<file path="config.mk">
export PLATFORM = asap7
export DESIGN_NAME = nanov_sequencer
export DESIGN_NICKNAME = d
export VERILOG_FILES = /design/src/rtl/nanov_pkg.sv /design/src/rtl/nanov_pass_decode.sv /design/src/rtl/nanov_sequencer.sv
export SDC_FILE = /design/constraint.sdc
export NUM_CORES = 1
export LEC_CHECK = 0
export ABC_AREA = 1
export BUFFER_PORTS_ARGS = -buffer_cell BUFx2_ASAP7_75t_R
export CAP_MARGIN = 25
export CORE_MARGIN = 1.5
export CORE_UTILIZATION = 45
export CORNER = WC
export DETAILED_ROUTE_END_ITERATION = 10
export GPL_ROUTABILITY_DRIVEN = 1
export PLACE_DENSITY = 0.67
export SKIP_LAST_GASP = 1
export SLEW_MARGIN = 20
export SYNTH_ARGS = -nofsm -noshare
export SYNTH_HDL_FRONTEND = slang
export SYNTH_SLANG_ARGS = --single-unit
</file>
<file path="constraint.sdc">
# times in ps, capacitances in fF
create_clock -name clk -period 733 [get_ports clk]
set_input_delay 146.6 -clock clk [delete_from_list [all_inputs] [get_ports clk]]
set_output_delay 146.6 -clock clk [all_outputs]
set_load 2 [all_outputs]
</file>
<file path="src/rtl/nanov_pkg.sv">
// Shared opcode constants, reset instruction and sequencer state type.
package nanov_pkg;

  localparam logic [6:0] OPC_JAL    = 7'b1101111;
  localparam logic [6:0] OPC_JALR   = 7'b1100111;
  localparam logic [6:0] OPC_BRANCH = 7'b1100011;
  localparam logic [6:0] OPC_OP     = 7'b0110011;
  localparam logic [6:0] OPC_OP_IMM = 7'b0010011;

  localparam logic [31:0] NOP_INSTR = 32'h0000_0013;

  typedef enum logic {
    FETCH = 1'b0,
    EXEC  = 1'b1
  } state_t;

endpackage

</file>
<file path="src/rtl/nanov_pass_decode.sv">
// Number of 32-clock serial passes an instruction needs: two for jumps,
// branches and shifts, one for everything else. Purely combinational.
module nanov_pass_decode
  import nanov_pkg::*;
(
  input  logic [31:0] instr,
  output logic [1:0]  pass_cnt
);

  logic [6:0] opcode;
  logic [2:0] funct3;
  logic       is_jump;
  logic       is_branch;
  logic       is_shift;
  logic       unused_bits;

  assign opcode = instr[6:0];
  assign funct3 = instr[14:12];

  // JAL and JALR share opcode[6:4] and opcode[2]; OP and OP-IMM share opcode[4:2].
  assign is_jump   = (opcode[6:4] == OPC_JALR[6:4]) && (opcode[2] == OPC_JAL[2]);
  assign is_branch = (opcode[6:2] == OPC_BRANCH[6:2]);
  assign is_shift  = (opcode[4:2] == OPC_OP[4:2]) && (funct3[1:0] == 2'b01);

  assign pass_cnt = (is_jump || is_branch || is_shift) ? 2'd2 : 2'd1;

  assign unused_bits = ^{instr[31:15], instr[11:7], instr[1:0]};

endmodule

</file>
<file path="src/rtl/nanov_sequencer.sv">
// Bit-serial instruction sequencer: fetches a word, then steps counter/cycle through its passes.
// Optional one-entry prefetch buffer enabled with `define NANOV_PREFETCH_EN.
module nanov_sequencer
  import nanov_pkg::*;
#(
  parameter logic [31:0] RESET_PC = 32'h0000_0000
) (
  input  logic        clk,
  input  logic        rstn,
  output logic [31:0] fetch_addr,
  input  logic [31:0] instr_in,
  input  logic        instr_valid,
  output logic        instr_ready,
  output logic [31:0] instr,
  output logic [2:0]  cycle,
  output logic [4:0]  counter,
  output logic        pc,
  input  logic        branch,
  input  logic [31:0] data_out,
  output logic        retire
);

  state_t      state_q, state_d;
  logic [31:0] pc_q, pc_d;
  logic [31:0] instr_d;
  logic [4:0]  counter_d;
  logic [2:0]  cycle_d;
  logic        taken_q, taken_d;
  logic [1:0]  pass_cnt;
  logic [2:0]  last_cycle;
  logic        xfer;
  logic        redirect;
  logic        unused_data;
`ifdef NANOV_PREFETCH_EN
  logic        buf_vld_q, buf_vld_d;
  logic [31:0] buf_q, buf_d;
`endif

  nanov_pass_decode u_pass_decode (
    .instr    (instr),
    .pass_cnt (pass_cnt)
  );

  assign last_cycle  = {1'b0, pass_cnt} - 3'd1;
  assign retire      = rstn && (state_q == EXEC) && (counter == 5'd31) && (cycle == last_cycle);
  assign pc          = pc_q[counter];
  assign xfer        = instr_valid && instr_ready;
  assign redirect    = taken_q || branch;
  assign unused_data = data_out[0];

`ifdef NANOV_PREFETCH_EN
  assign instr_ready = (state_q == FETCH) || !buf_vld_q;
  assign fetch_addr  = (state_q == EXEC) ? pc_q + 32'd4 : pc_q;
`else
  assign instr_ready = (state_q == FETCH);
  assign fetch_addr  = pc_q;
`endif

  always_comb begin
    state_d   = state_q;
    pc_d      = pc_q;
    instr_d   = instr;
    counter_d = counter;
    cycle_d   = cycle;
    taken_d   = taken_q;
`ifdef NANOV_PREFETCH_EN
    buf_vld_d = buf_vld_q;
    buf_d     = buf_q;
`endif
    case (state_q)
      FETCH: begin
        if (xfer) begin
          instr_d   = instr_in;
          state_d   = EXEC;
          counter_d = 5'd0;
          cycle_d   = 3'd0;
          taken_d   = 1'b0;
        end
      end
      EXEC: begin
        counter_d = counter + 5'd1;
        if (counter == 5'd31) cycle_d = cycle + 3'd1;
        if (branch) taken_d = 1'b1;
`ifdef NANOV_PREFETCH_EN
        if (xfer && !retire) begin
          buf_vld_d = 1'b1;
          buf_d     = instr_in;
        end
`endif
        if (retire) begin
          taken_d   = 1'b0;
          counter_d = 5'd0;
          cycle_d   = 3'd0;
          pc_d      = redirect ? {data_out[31:1], 1'b0} : pc_q + 32'd4;
          state_d   = FETCH;
`ifdef NANOV_PREFETCH_EN
          // A redirect invalidates anything fetched from the sequential path.
          if (redirect) begin
            buf_vld_d = 1'b0;
          end else if (buf_vld_q) begin
            instr_d   = buf_q;
            buf_vld_d = 1'b0;
            state_d   = EXEC;
          end else if (xfer) begin
            instr_d   = instr_in;
            state_d   = EXEC;
          end
`endif
        end
      end
      default: state_d = FETCH;
    endcase
  end

  always_ff @(posedge clk) begin
    if (!rstn) begin
      state_q   <= FETCH;
      pc_q      <= RESET_PC;
      instr     <= NOP_INSTR;
      counter   <= 5'd0;
      cycle     <= 3'd0;
      taken_q   <= 1'b0;
`ifdef NANOV_PREFETCH_EN
      buf_vld_q <= 1'b0;
      buf_q     <= NOP_INSTR;
`endif
    end else begin
      state_q   <= state_d;
      pc_q      <= pc_d;
      instr     <= instr_d;
      counter   <= counter_d;
      cycle     <= cycle_d;
      taken_q   <= taken_d;
`ifdef NANOV_PREFETCH_EN
      buf_vld_q <= buf_vld_d;
      buf_q     <= buf_d;
`endif
    end
  end

endmodule
</file>
After elaboration in Yosys (flattened, before gate mapping)
Cells that the tools add are included.

Register bits: 74. Bits of input ports: 68. Output and inout bits: 75. Logic and storage cells: 52.

Add/sub/neg operators: 4. $lt $le $gt $ge: 1. Equal/unequal tests: 9. Multiplexer cells: 18. Bitwise logic cells: 1. Reduce and logical (&&, ||, !) cells: 13.

Operator list (count): adder 32 x 3 -> 32 bit (second input constant) (1); two-way mux 32 bit (1); equality test 5 bit (second input constant) (2); two-way mux 5 bit (2); one-hot mux 5 bit (2 select lines) (1); two-way mux 3 bit (3); AND reduction 2 bit (4); equality test 3 bit (second input constant) (2); logical AND 1 bit (6); < comparator 5 x 6 -> 1 bit (second input constant) (1); two-way mux 1 bit (6); one-hot mux 3 bit (2 select lines) (1); adder 5 x 1 -> 5 bit (second input constant) (1); binary-select mux 1 bit (select 5 bit) (1); one-hot mux 1 bit (2 select lines) (2); adder 3 x 1 -> 3 bit (second input constant) (1); equality test 3 bit (1); logical OR 1 bit (3); != test 3 x 2 -> 1 bit (second input constant) (1); != test 3 bit (second input constant) (1); subtractor 2 x 1 -> 3 bit (second input constant) (1); equality test 2 x 1 -> 1 bit (second input constant) (1); two-way mux 2 bit (1); != test 2 x 1 -> 1 bit (second input constant) (1); NOT 1 bit (1).

Depth between registers and ports, before layout
Gate-level depths: netlist of the first run.

Depth after elaboration: 10. Gate-level depth with buffers: 12. Mapped depth without buffers: 11.

Hierarchy
A second synthesis of the first run with hierarchy kept.

Cell total of the unflattened synthesis: 695. Area, all modules: 78.440 um^2.

By module, submodules not included: nanov_sequencer (times used 1, cells each 676, area each 76.355 um^2); nanov_pass_decode (times used 1, cells each 19, area each 2.085 um^2).

Worst setup path before layout of the first run
OpenSTA, ideal clock, no wires.

Path type: register -> output. Start point: register counter[0]. End point: output port pc. Arrival time: 381.7 ps. Path slack: 204.7 ps. Cell stages (with the launch flop): 10. Path buffers: 1. Cells stage by stage: DFFHQNx1 > BUFx2 > INVx2 > NOR2x1 > INVx1 > OAI22x1 > OAI21x1 > OAI21x1 > NOR2x1 > NOR2x1.

Longest elaborated chain between the ends: 2.

Ends and longest elaborated chain: from (decl) (line nanov_sequencer.sv:16) `output logic [4:0] counter,`; from (signal assigned) (line nanov_sequencer.sv:131) `counter <= counter_d;`; binary-select mux 1 bit (select 5 bit) (line nanov_sequencer.sv:46) `assign pc = pc_q[counter];`; two-way mux 1 bit (implied by the code) (line nanov_sequencer.sv:46); to (decl) (line nanov_sequencer.sv:17) `output logic pc,`.

Every way passes these cells. The select of a mux whose other input is x is not followed.

Worst setup path after layout of the first run
Start point: register counter[1]. End point: output port retire.

Longest elaborated chain between the ends: 3.

Ends and longest elaborated chain: equality test 5 bit (line nanov_sequencer.sv:45) `assign retire = rstn && (state_q == EXEC) && (counter == 5'd31) && (cycle == last_cycle);`; logical AND 1 bit (2 in a row) (line nanov_sequencer.sv:45); to (decl) (line nanov_sequencer.sv:20) `output logic retire`.

Every way passes these cells.

==> flow_summary.yaml, run 1 <==
global_routing:
  grt.overflow.total: 0
  grt_use_total_pct: 8.87
  grt_max_degree: 36
  grt_pass1_vias: 5449
  grt_pass1_wl_mm: 2.79
sta:
  maxSlewViolCount: 0
  max_freq_mhz: 1420
  timing.setup.tns_ps: 0
  hold_viol_final: 0
  slew_headroom_pct: 23.4
  worst_pin_slew_ps: 245
  period_share_pct: 95.8
  setup_viol: 0
  fin_skew_ps: 6.69
  layout_min_cycle_time_ps: 702
  rsz0062_at_grt: "no"
  timing.final.ws_setup_ps: 30.8
routing:
  first_pass_iters: 4
  wl_mm: 1.77
  drc: 0
  vias: 5627
  wl_per_cell_um: 2.11
  viasPerCell: 6.71
  ant_nets: 0
  drt-initial-drc-count: 66
final_layout:
  nets: 810
  area_delta_synth_final_pct: 18.5
  fillCellCount: 871
  multi_input_area_sq_um: 42.9
  n_antenna_cell: 0
  final-seq-area_sq_um: 21.3
  drive_above_1_share_pct: 41.8
setup_path:
  r2r_slack_ps: 172
  worstReg2RegEnd: "fetch_addr[20]"
  cp.required_ps: 586
  end_kind: "output pin"
  reg2reg_depth: 10
  r2r_start: "counter[1]"
  startpoint_type: "flip-flop"
  path_class: "reg2out"
  cp.arrival_ps: 556
  path_max_fanout: 13
min_path:
  min_path_type: "in2reg"
  min_from: "instr_in[11]"
  hold_depth: 2
  worst_hold_path.endpoint: "instr[11]"
place:
  hpwlAfterDp_mm: 1.39
  port_buffers: 140
  place_ws_ps: 111
  gp_congestion: 0.555
synthesis:
  ys.flop_type: "DFFHQNx1"
  synth_cell_types: 35
  synth-async-reset-ratio_pct: 0
  synth_fp_nets: 688
  synth.avg_cell_area_sq_um: 0.115
  ys_seq_elements: 73
  seq_area_frac_synth_pct: 29.8
  postSynthCellCount: 620
  ys.warnings.count: 1
  synthesis.area_sq_um: 71.5
power:
  peakVddDrop_v: 0.000914
  power_density_nw_per_um2: 2540
  p_leak_nw: 1090
clocking:
  postCtsHoldBufs: 0
  h-tree-depth: 3
  clockRootBuffer: "BUFx4"
  cts_made_buffers: 9
  clk_pin_slew_ps: 44
  clk_latency_ps: 96
  clock-sinks: 73
  cts_tree: "done"
  cts-resized-gates: 1
  cts_setup_buffers: 0
  ctsLongestPathBuffers: 2
status:
  status: "completed"
floorplanning:
  initial_core_util_pct: 45.8
  die_y_um: 15.6
  die_w_um: 15.6
  dieArea_sq_um: 244
  io_pins: 143
  row_count: 46
  design.core.area_sq_um: 156
job:
  maxCapViolations: 0
[per-layer routing]
metal  vias to the layer above  track usage, %  wire, um
M5                           0            3.25        90
M7                           -               0         0
M6                           0               0         0
M1                        2233               -         -
M4                          83            4.06       198
M2                        2964            18.5       661
M3                         347            17.4       819
[Yosys cell counts, types with 4 or more instances]
master	n	area, sq um
XOR2x2	11	1.76
AND3x1	17	1.49
OA21x2	80	8.16
NAND2x1	58	5.07
DFFHQNx1	73	21.3
INVx1	82	3.59
AND2x2	23	2.01
OR3x1	4	0.350
NAND3x1	7	1.12
BUFx2	30	2.19
OAI21x1	32	3.73
AOI21x1	41	4.78
INVx2	8	0.467
NOR2x2	6	0.875
AO21x1	33	2.89
NOR2x1	76	6.65
OA211x2	5	0.583
NAND2x2	7	1.02
[area by class of cell]
class	count	share of cell area (%)
clock buffers	10	1.60
clock inverters	6	1.51
inverters	91	4.90
multi-input cells	418	50.6
flip-flops and latches	73	25.1
well taps	92	3.17
tie cells	1	0.0516
repair buffers	148	13.0
[report_power, final]
part           switching [mW]  internal [mW]
registers             0.00234         0.0970
logic                  0.0210         0.0201
clock network          0.0406         0.0328
total                  0.0640          0.150
[worst max-delay path, cell delays in order (launching register included)]
cell and delay, ps:
DFFHQNx1 128, NOR2x2 65, NAND2x2 47, NOR2x2 31, NAND2x2 25, NOR2x2 26
NAND2x2 23, NOR2x2 52, BUFx2 55
[placed cells by master, fill, tap and decap left out, types with 2 or more instances in the layout]
| master | count |
|---|---|
| INVx1 | 80 |
| NAND3x1 | 7 |
| NAND2x1 | 58 |
| AND4x1 | 3 |
| AND3x1 | 17 |
| DFFHQNx1 | 72 |
| AOI21x1 | 41 |
| BUFx2 | 145 |
| AO21x1 | 33 |
| CKINVDCx5p33 | 2 |
| NOR2x2 | 6 |
| NAND2x2 | 7 |
| INVx3 | 2 |
| AND2x2 | 23 |
| XOR2x2 | 11 |
| OR4x1 | 2 |
| BUFx4 | 9 |
| NOR3x1 | 2 |
| AO221x1 | 3 |
| OAI21x1 | 32 |
| OR2x2 | 2 |
| OA21x2 | 80 |
| INVx2 | 10 |
| NOR2x1 | 76 |
| AOI221x1 | 2 |
| OA211x2 | 5 |
| OR3x1 | 4 |
[worst max-delay path by stage]
stage                    start  endpoint  slack (ps)  cells after the start
global placement    counter[0]    retire         118                      8
CTS                 counter[1]    retire          27                      8
finish              counter[1]    retire          31                      8
floorplan           counter[0]        pc         205                      9
detailed placement  counter[0]    retire         111                      8
global route        counter[1]    retire           1                      8
[flip-flops by register name, indices dropped and copies added (netlist names)]
| signal | count |
|---|---|
| counter | 5 |
| cycle | 3 |
| taken_q | 1 |
| fetch_addr | 31 |
| state_q | 1 |
| instr | 32 |
[cell families (layout without fill, tap and decap cells)]
logic type / count (synthesis) / after routing / share of synthesized area, %
AND/OR/NAND/NOR: 208 / 208 / 27.6
AO/OA/AOI/OAI: 198 / 198 / 29.7
XOR/XNOR: 12 / 12 / 2.69
flip-flops: 73 / 73 / 29.8
other: 1 / 1 / 0.0611
buffers and inverters: 128 / 255 / 10.2
[per-stage QoR]
stage          instance area [sq um]  util [%]  cells  hold WS, ps  power [mW]
6_report                        84.8      54.2    839         79.1       0.215
5_1_grt                         84.8      54.2    839         71.7       0.221
4_1_cts                         84.8      54.2    839         76.2       0.216
3_5_place_dp                    82.1      52.5    823         97.8       0.146
3_3_place_gp                    81.8      52.3    821         96.9       0.145
2_1_floorplan                   71.5         -    620         98.2       0.134
Note: power is estimated with default switching activity, not from simulation.
==> run 2, diff against run 1 <==
- clock period: 733 -> 850 ps (I/O delays scaled with it)
==> run 2 against run 1 <==
- hold slack improved by 19 ps
- wire length is 0.17% lower
- clock-buffer cell count is 1 higher
- via count decreased by 1.1%
- sequential share of layout area rose by 0.24 points
- first-iteration DRC count grew 20%
- sequential cell count stayed put
- critical path depth is the same
- utilization is 0.55 points lower
- final area shrank 1.0%
- clock skew is 0.26 ps higher
- largest cell class unchanged
- largest power group unchanged
==> flow_summary.yaml, run 2 (synthesis gave the netlist of run 1 again) <==
status:
  status: "completed"
global_routing:
  grt.overflow.total: 0
  grt_pass1_wl_mm: 2.74
  grt_util_m2_pct: 18.5
  grt_busiest_layer: "M2"
  grt_pass1_vias: 5456
  grt_max_degree: 36
  grt_use_total_pct: 8.75
  grt_use_m4_pct: 4.09
  m3_usage_pct: 16.8
job:
  maxCapViolations: 0
routing:
  first_pass_iters: 4
  viasPerCell: 6.66
  wl_per_cell_um: 2.11
  drt-initial-drc-count: 79
  wl_mm: 1.77
  ant_nets: 0
  vias: 5564
  drc: 0
sta:
  max_freq_mhz: 1310
  slew_headroom_pct: 24.9
  maxSlewViolCount: 0
  worst_pin_slew_ps: 240
  setup_viol: 0
  timing.final.ws_setup_ps: 89.5
  hold_viol_final: 0
  rsz0062_at_grt: "no"
  fin_skew_ps: 6.94
  timing.setup.tns_ps: 0
  period_share_pct: 89.5
  layout_min_cycle_time_ps: 761
place:
  gp_congestion: 0.551
  hpwlAfterDp_mm: 1.38
  place_inst: 820
  place_ws_ps: 202
  port_buffers: 140
floorplanning:
  die_y_um: 15.6
  row_count: 46
  initial_core_util_pct: 45.8
  dieArea_sq_um: 244
  design.core.area_sq_um: 156
  io_pins: 143
  die_w_um: 15.6
final_layout:
  instances_no_fill: 836
  layout_commonest_cell: "BUFx2"
  multi_input_area_sq_um: 42.9
  final_cell_mix: "BUFx2 (143), INVx1 (80), OA21x2 (80)"
  max_flop_register: "instr"
  area_delta_synth_final_pct: 17.3
  nets: 807
  drive_above_1_share_pct: 41.4
  n_antenna_cell: 0
  fillCellCount: 879
  largest_register_ffs: 32
  final-seq-area_sq_um: 21.3
clocking:
  clockRootBuffer: "BUFx4"
  cts-resized-gates: 0
  postCtsHoldBufs: 0
  cts_setup_buffers: 0
  cts_tree: "done"
  clock-sinks: 73
  clk_latency_ps: 95
  clk_pin_slew_ps: 41
  ctsLongestPathBuffers: 2
  cts_made_buffers: 9
  h-tree-depth: 3
setup_path:
  path_max_fanout: 13
  cp.required_ps: 680
  crit_start: "counter[0]"
  cp.arrival_ps: 591
  endpoint: "retire"
  worstReg2RegEnd: "fetch_addr[16]"
  path_class: "reg2out"
  r2r_slack_ps: 229
  end_kind: "output pin"
  reg2reg_depth: 9
  r2r_start: "counter[0]"
  startpoint_type: "flip-flop"
power:
  power_density_nw_per_um2: 2190
  p_leak_nw: 1090
  peakVddDrop_v: 0.000894
min_path:
  min_path_type: "reg2reg"
==> run 2: cell types whose count changed in the layout (fill, tap and decap cells not counted) <==
cell / previous run / this run
DFFHQNx1: 72 / 73
BUFx6f: 1 / 0
BUFx10: 1 / 0
BUFx2: 145 / 143
BUFx3: 1 / 2
BUFx4f: 0 / 1
DFFHQNx2: 1 / 0
CKINVDCx6p67: 1 / 0
CKINVDCx5p33: 2 / 1
INVx6: 1 / 2
==> run 2: layout make-up <==
| type | instances | share of cell area [%] |
|---|---|---|
| timing repair buffer | 145 | 12.6 |
| inverter | 91 | 4.95 |
| tie | 1 | 0.0521 |
| clock inverter | 5 | 0.869 |
| clock buffer | 11 | 1.76 |
| multi-input combinational | 418 | 51.2 |
| tap | 92 | 3.20 |
| sequential | 73 | 25.4 |
==> run 2: power by group <==
group	internal (mW)	total, mW	switching (mW)	leakage (nW)
sequential	0.0837	0.0859	0.00200	195
clock	0.0290	0.0622	0.0331	35.6
combinational	0.0171	0.0360	0.0181	855
==> run 2: per-stage QoR <==
| stage | hold slack, ps | utilization [%] | power (mW) | cell area (sq um) |
|---|---|---|---|---|
| 2_1_floorplan | 98.2 | - | 0.115 | 71.5 |
| 3_3_place_gp | 97.3 | 52.3 | 0.125 | 81.7 |
| 3_5_place_dp | 97.8 | 52.3 | 0.125 | 81.7 |
| 4_1_cts | 99.3 | 53.7 | 0.185 | 83.9 |
| 5_1_grt | 97.1 | 53.7 | 0.189 | 83.9 |
| 6_report | 98.5 | 53.7 | 0.184 | 83.9 |
==> run 2: layer usage <==
metal	routed length [um]	vias up	share of wire, %
M4	203	83	11
M3	816	302	46
M2	654	2952	37
M5	94	0	5.3
M6	0	0	0
M1	-	2227	-
M7	0	-	0
==> run 2: worst min-delay path by stage <==
stage | start | endpoint | slack [ps] | depth (start not counted)
global placement | instr[1] | instr[1] | 97 | 2
detailed placement | instr[1] | instr[1] | 98 | 2
CTS | instr[1] | instr[1] | 99 | 2
global route | instr_in[17] | instr[17] | 97 | 2
finish | instr[1] | instr[1] | 99 | 2
floorplan | counter[2] | counter[2] | 98 | 2
==> run 2: worst max-delay path: stages, from the launching register on <==
cell and delay, ps:
DFFHQNx1 146, NOR2x2 79, NAND2x2 49, NOR2x2 31, NAND2x2 25, NOR2x2 26
NAND2x2 27, NOR2x2 49, BUFx2 54
==> run 3, diff against run 2 <==
- BUFFER_PORTS_ARGS: -buffer_cell BUFx2_ASAP7_75t_R -> default
- CTS_CLUSTER_DIAMETER: default -> 20
- DONT_BUFFER_PORTS: default -> 1
- PLACE_DENSITY: 0.67 -> 0.59
==> run 3 against run 2 <==
- clock power grew 13%
- combinational power shrank 23%
- critical endpoint is now pc
- first-iteration DRC count grew 7.6%
- sequential share of layout area grew 3.3 points
- die area is the same
- clock skew shrank 0.83 ps
- largest power group unchanged
- critical path depth is the same
- highest routed layer unchanged
==> flow_summary.yaml, run 3 (synthesis gave the netlist of run 1 again) <==
routing:
  ant_nets: 0
  vias: 4980
  drc: 0
  wl_per_cell_um: 2.47
  wl_mm: 1.72
  first_pass_iters: 4
  viasPerCell: 7.14
  drt-initial-drc-count: 85
min_path:
  hold_depth: 2
  worst_hold_path.endpoint: "fetch_addr[1]"
  min_path_type: "in2reg"
  min_from: "rstn"
final_layout:
  n_antenna_cell: 0
  final_util_pct: 47.5
  final_cell_mix: "INVx1 (80), OA21x2 (80), NOR2x1 (76)"
  max_flop_register: "instr"
  area_delta_synth_final_pct: 3.69
  largest_register_ffs: 32
  nets: 669
  drive_above_1_share_pct: 27.9
clocking:
  clk_pin_slew_ps: 38
  clk_latency_ps: 94
  postCtsHoldBufs: 0
  cts_setup_buffers: 0
  clock-sinks: 73
  cts_tree: "done"
  cts-resized-gates: 0
  ctsLongestPathBuffers: 2
  cts_made_buffers: 9
  clockRootBuffer: "BUFx4"
  h-tree-depth: 3
global_routing:
  grt_max_degree: 45
  grt.overflow.total: 0
  grt_use_total_pct: 8.56
  grt_pass1_wl_mm: 2.61
  grt_pass1_vias: 4840
setup_path:
  cp.required_ps: 680
  worstReg2RegEnd: "fetch_addr[22]"
  end_kind: "output pin"
  r2r_start: "counter[0]"
  reg2reg_depth: 10
  r2r_slack_ps: 257
  crit_path_frequent_cell: "NOR2x1"
  critPathTopFamily: "flip-flops"
  startpoint_type: "flip-flop"
  cp_cell_sequence: "INVx2 -> NOR2x1 -> INVx1 -> OAI22x1 -> OAI21x1 -> OAI21x1 -> NOR2x1 -> NOR2x1"
  cp.arrival_ps: 562
  critPathMaxStageDelay_ps: 147
  path_max_fanout: 11
  slowest_stage: "DFFHQNx1"
  path_class: "reg2out"
  worst-path-buf-inv: 2
floorplanning:
  die_w_um: 15.6
  initial_core_util_pct: 45.8
  die_y_um: 15.6
  design.core.area_sq_um: 156
  row_count: 46
  dieArea_sq_um: 244
  io_pins: 143
place:
  port_buffers: 0
  gp_congestion: 0.565
  hpwlAfterDp_mm: 1.31
sta:
  hold_viol_final: 0
  rsz0062_at_grt: "no"
  max_freq_mhz: 1370
  maxSlewViolCount: 0
  setup_viol: 0
  timing.setup.tns_ps: 0
  period_share_pct: 86.1
  fin_skew_ps: 6.11
  layout_min_cycle_time_ps: 732
  slew_headroom_pct: 39.8
  worst_pin_slew_ps: 193
power:
  power_density_nw_per_um2: 2480
  peakVddDrop_v: 0.000832
  p_leak_nw: 904
status:
  status: "completed"
job:
  maxCapViolations: 0
-- run 3: cell types whose count changed in the layout (fill, tap and decap cells not counted), sizes merged --
cell     delta
BUF       -135
CKINVDC     -1
INV         -3
-- run 3: where the power goes --
group	total (mW)	internal (mW)	switching, mW
Sequential	0.0861	0.0838	0.00208
Combinational	0.0276	0.0117	0.0152
Clock	0.0700	0.0401	0.0299
Total	0.184	0.136	0.0472
-- run 3: worst reg2reg max path, delay by kind of cell (launching register included) --
kind / cells / stage delay [ps]
AOI/OAI and AO/OA: 1 / 23
and+or+nand+nor: 9 / 421
DFF: 1 / 147
-- run 3: layout make-up --
cell class              instances  area [sq um]
multi-input cells             418          42.9
inverters                      91          4.16
flip-flops and latches         73          21.3
tie cells                       1        0.0437
fillers                       844          82.1
clock buffers                  14          2.17
well taps                      92          2.68
repair buffers                  7         0.816
clock inverters                 1         0.102
-- run 3: routing by layer --
metal	global-route usage (%)	vias to the layer above	wire length, um
M7	0	-	0
M5	3.32	0	90
M4	4.84	87	232
M2	17.1	2611	605
M1	-	1950	-
M6	0	0	0
M3	16.6	332	796
-- run 3: worst max path at each step --
stage	startpoint	to	slack, ps	depth (start not counted)
detailed placement	counter[0]	pc	220	8
global placement	counter[0]	pc	226	8
finish	counter[0]	pc	118	8
CTS	counter[0]	pc	113	8
global route	counter[0]	pc	83	8
floorplan	counter[0]	pc	298	9
-- run 3: metrics by stage --
| step | instance area, sq um | power, mW | setup WS [ps] | instances | hold slack [ps] |
|---|---|---|---|---|---|
| after floorplan | 71.5 | 0.115 | 298 | 620 | 98.2 |
| after global routing | 74.2 | 0.189 | 82.8 | 697 | 63.5 |
| final | 74.2 | 0.184 | 118 | 697 | 71.3 |
| after global placement | 71.6 | 0.116 | 226 | 680 | 102 |
| after detailed placement | 71.6 | 0.117 | 220 | 680 | 105 |
| after CTS | 73.8 | 0.185 | 113 | 695 | 69.6 |
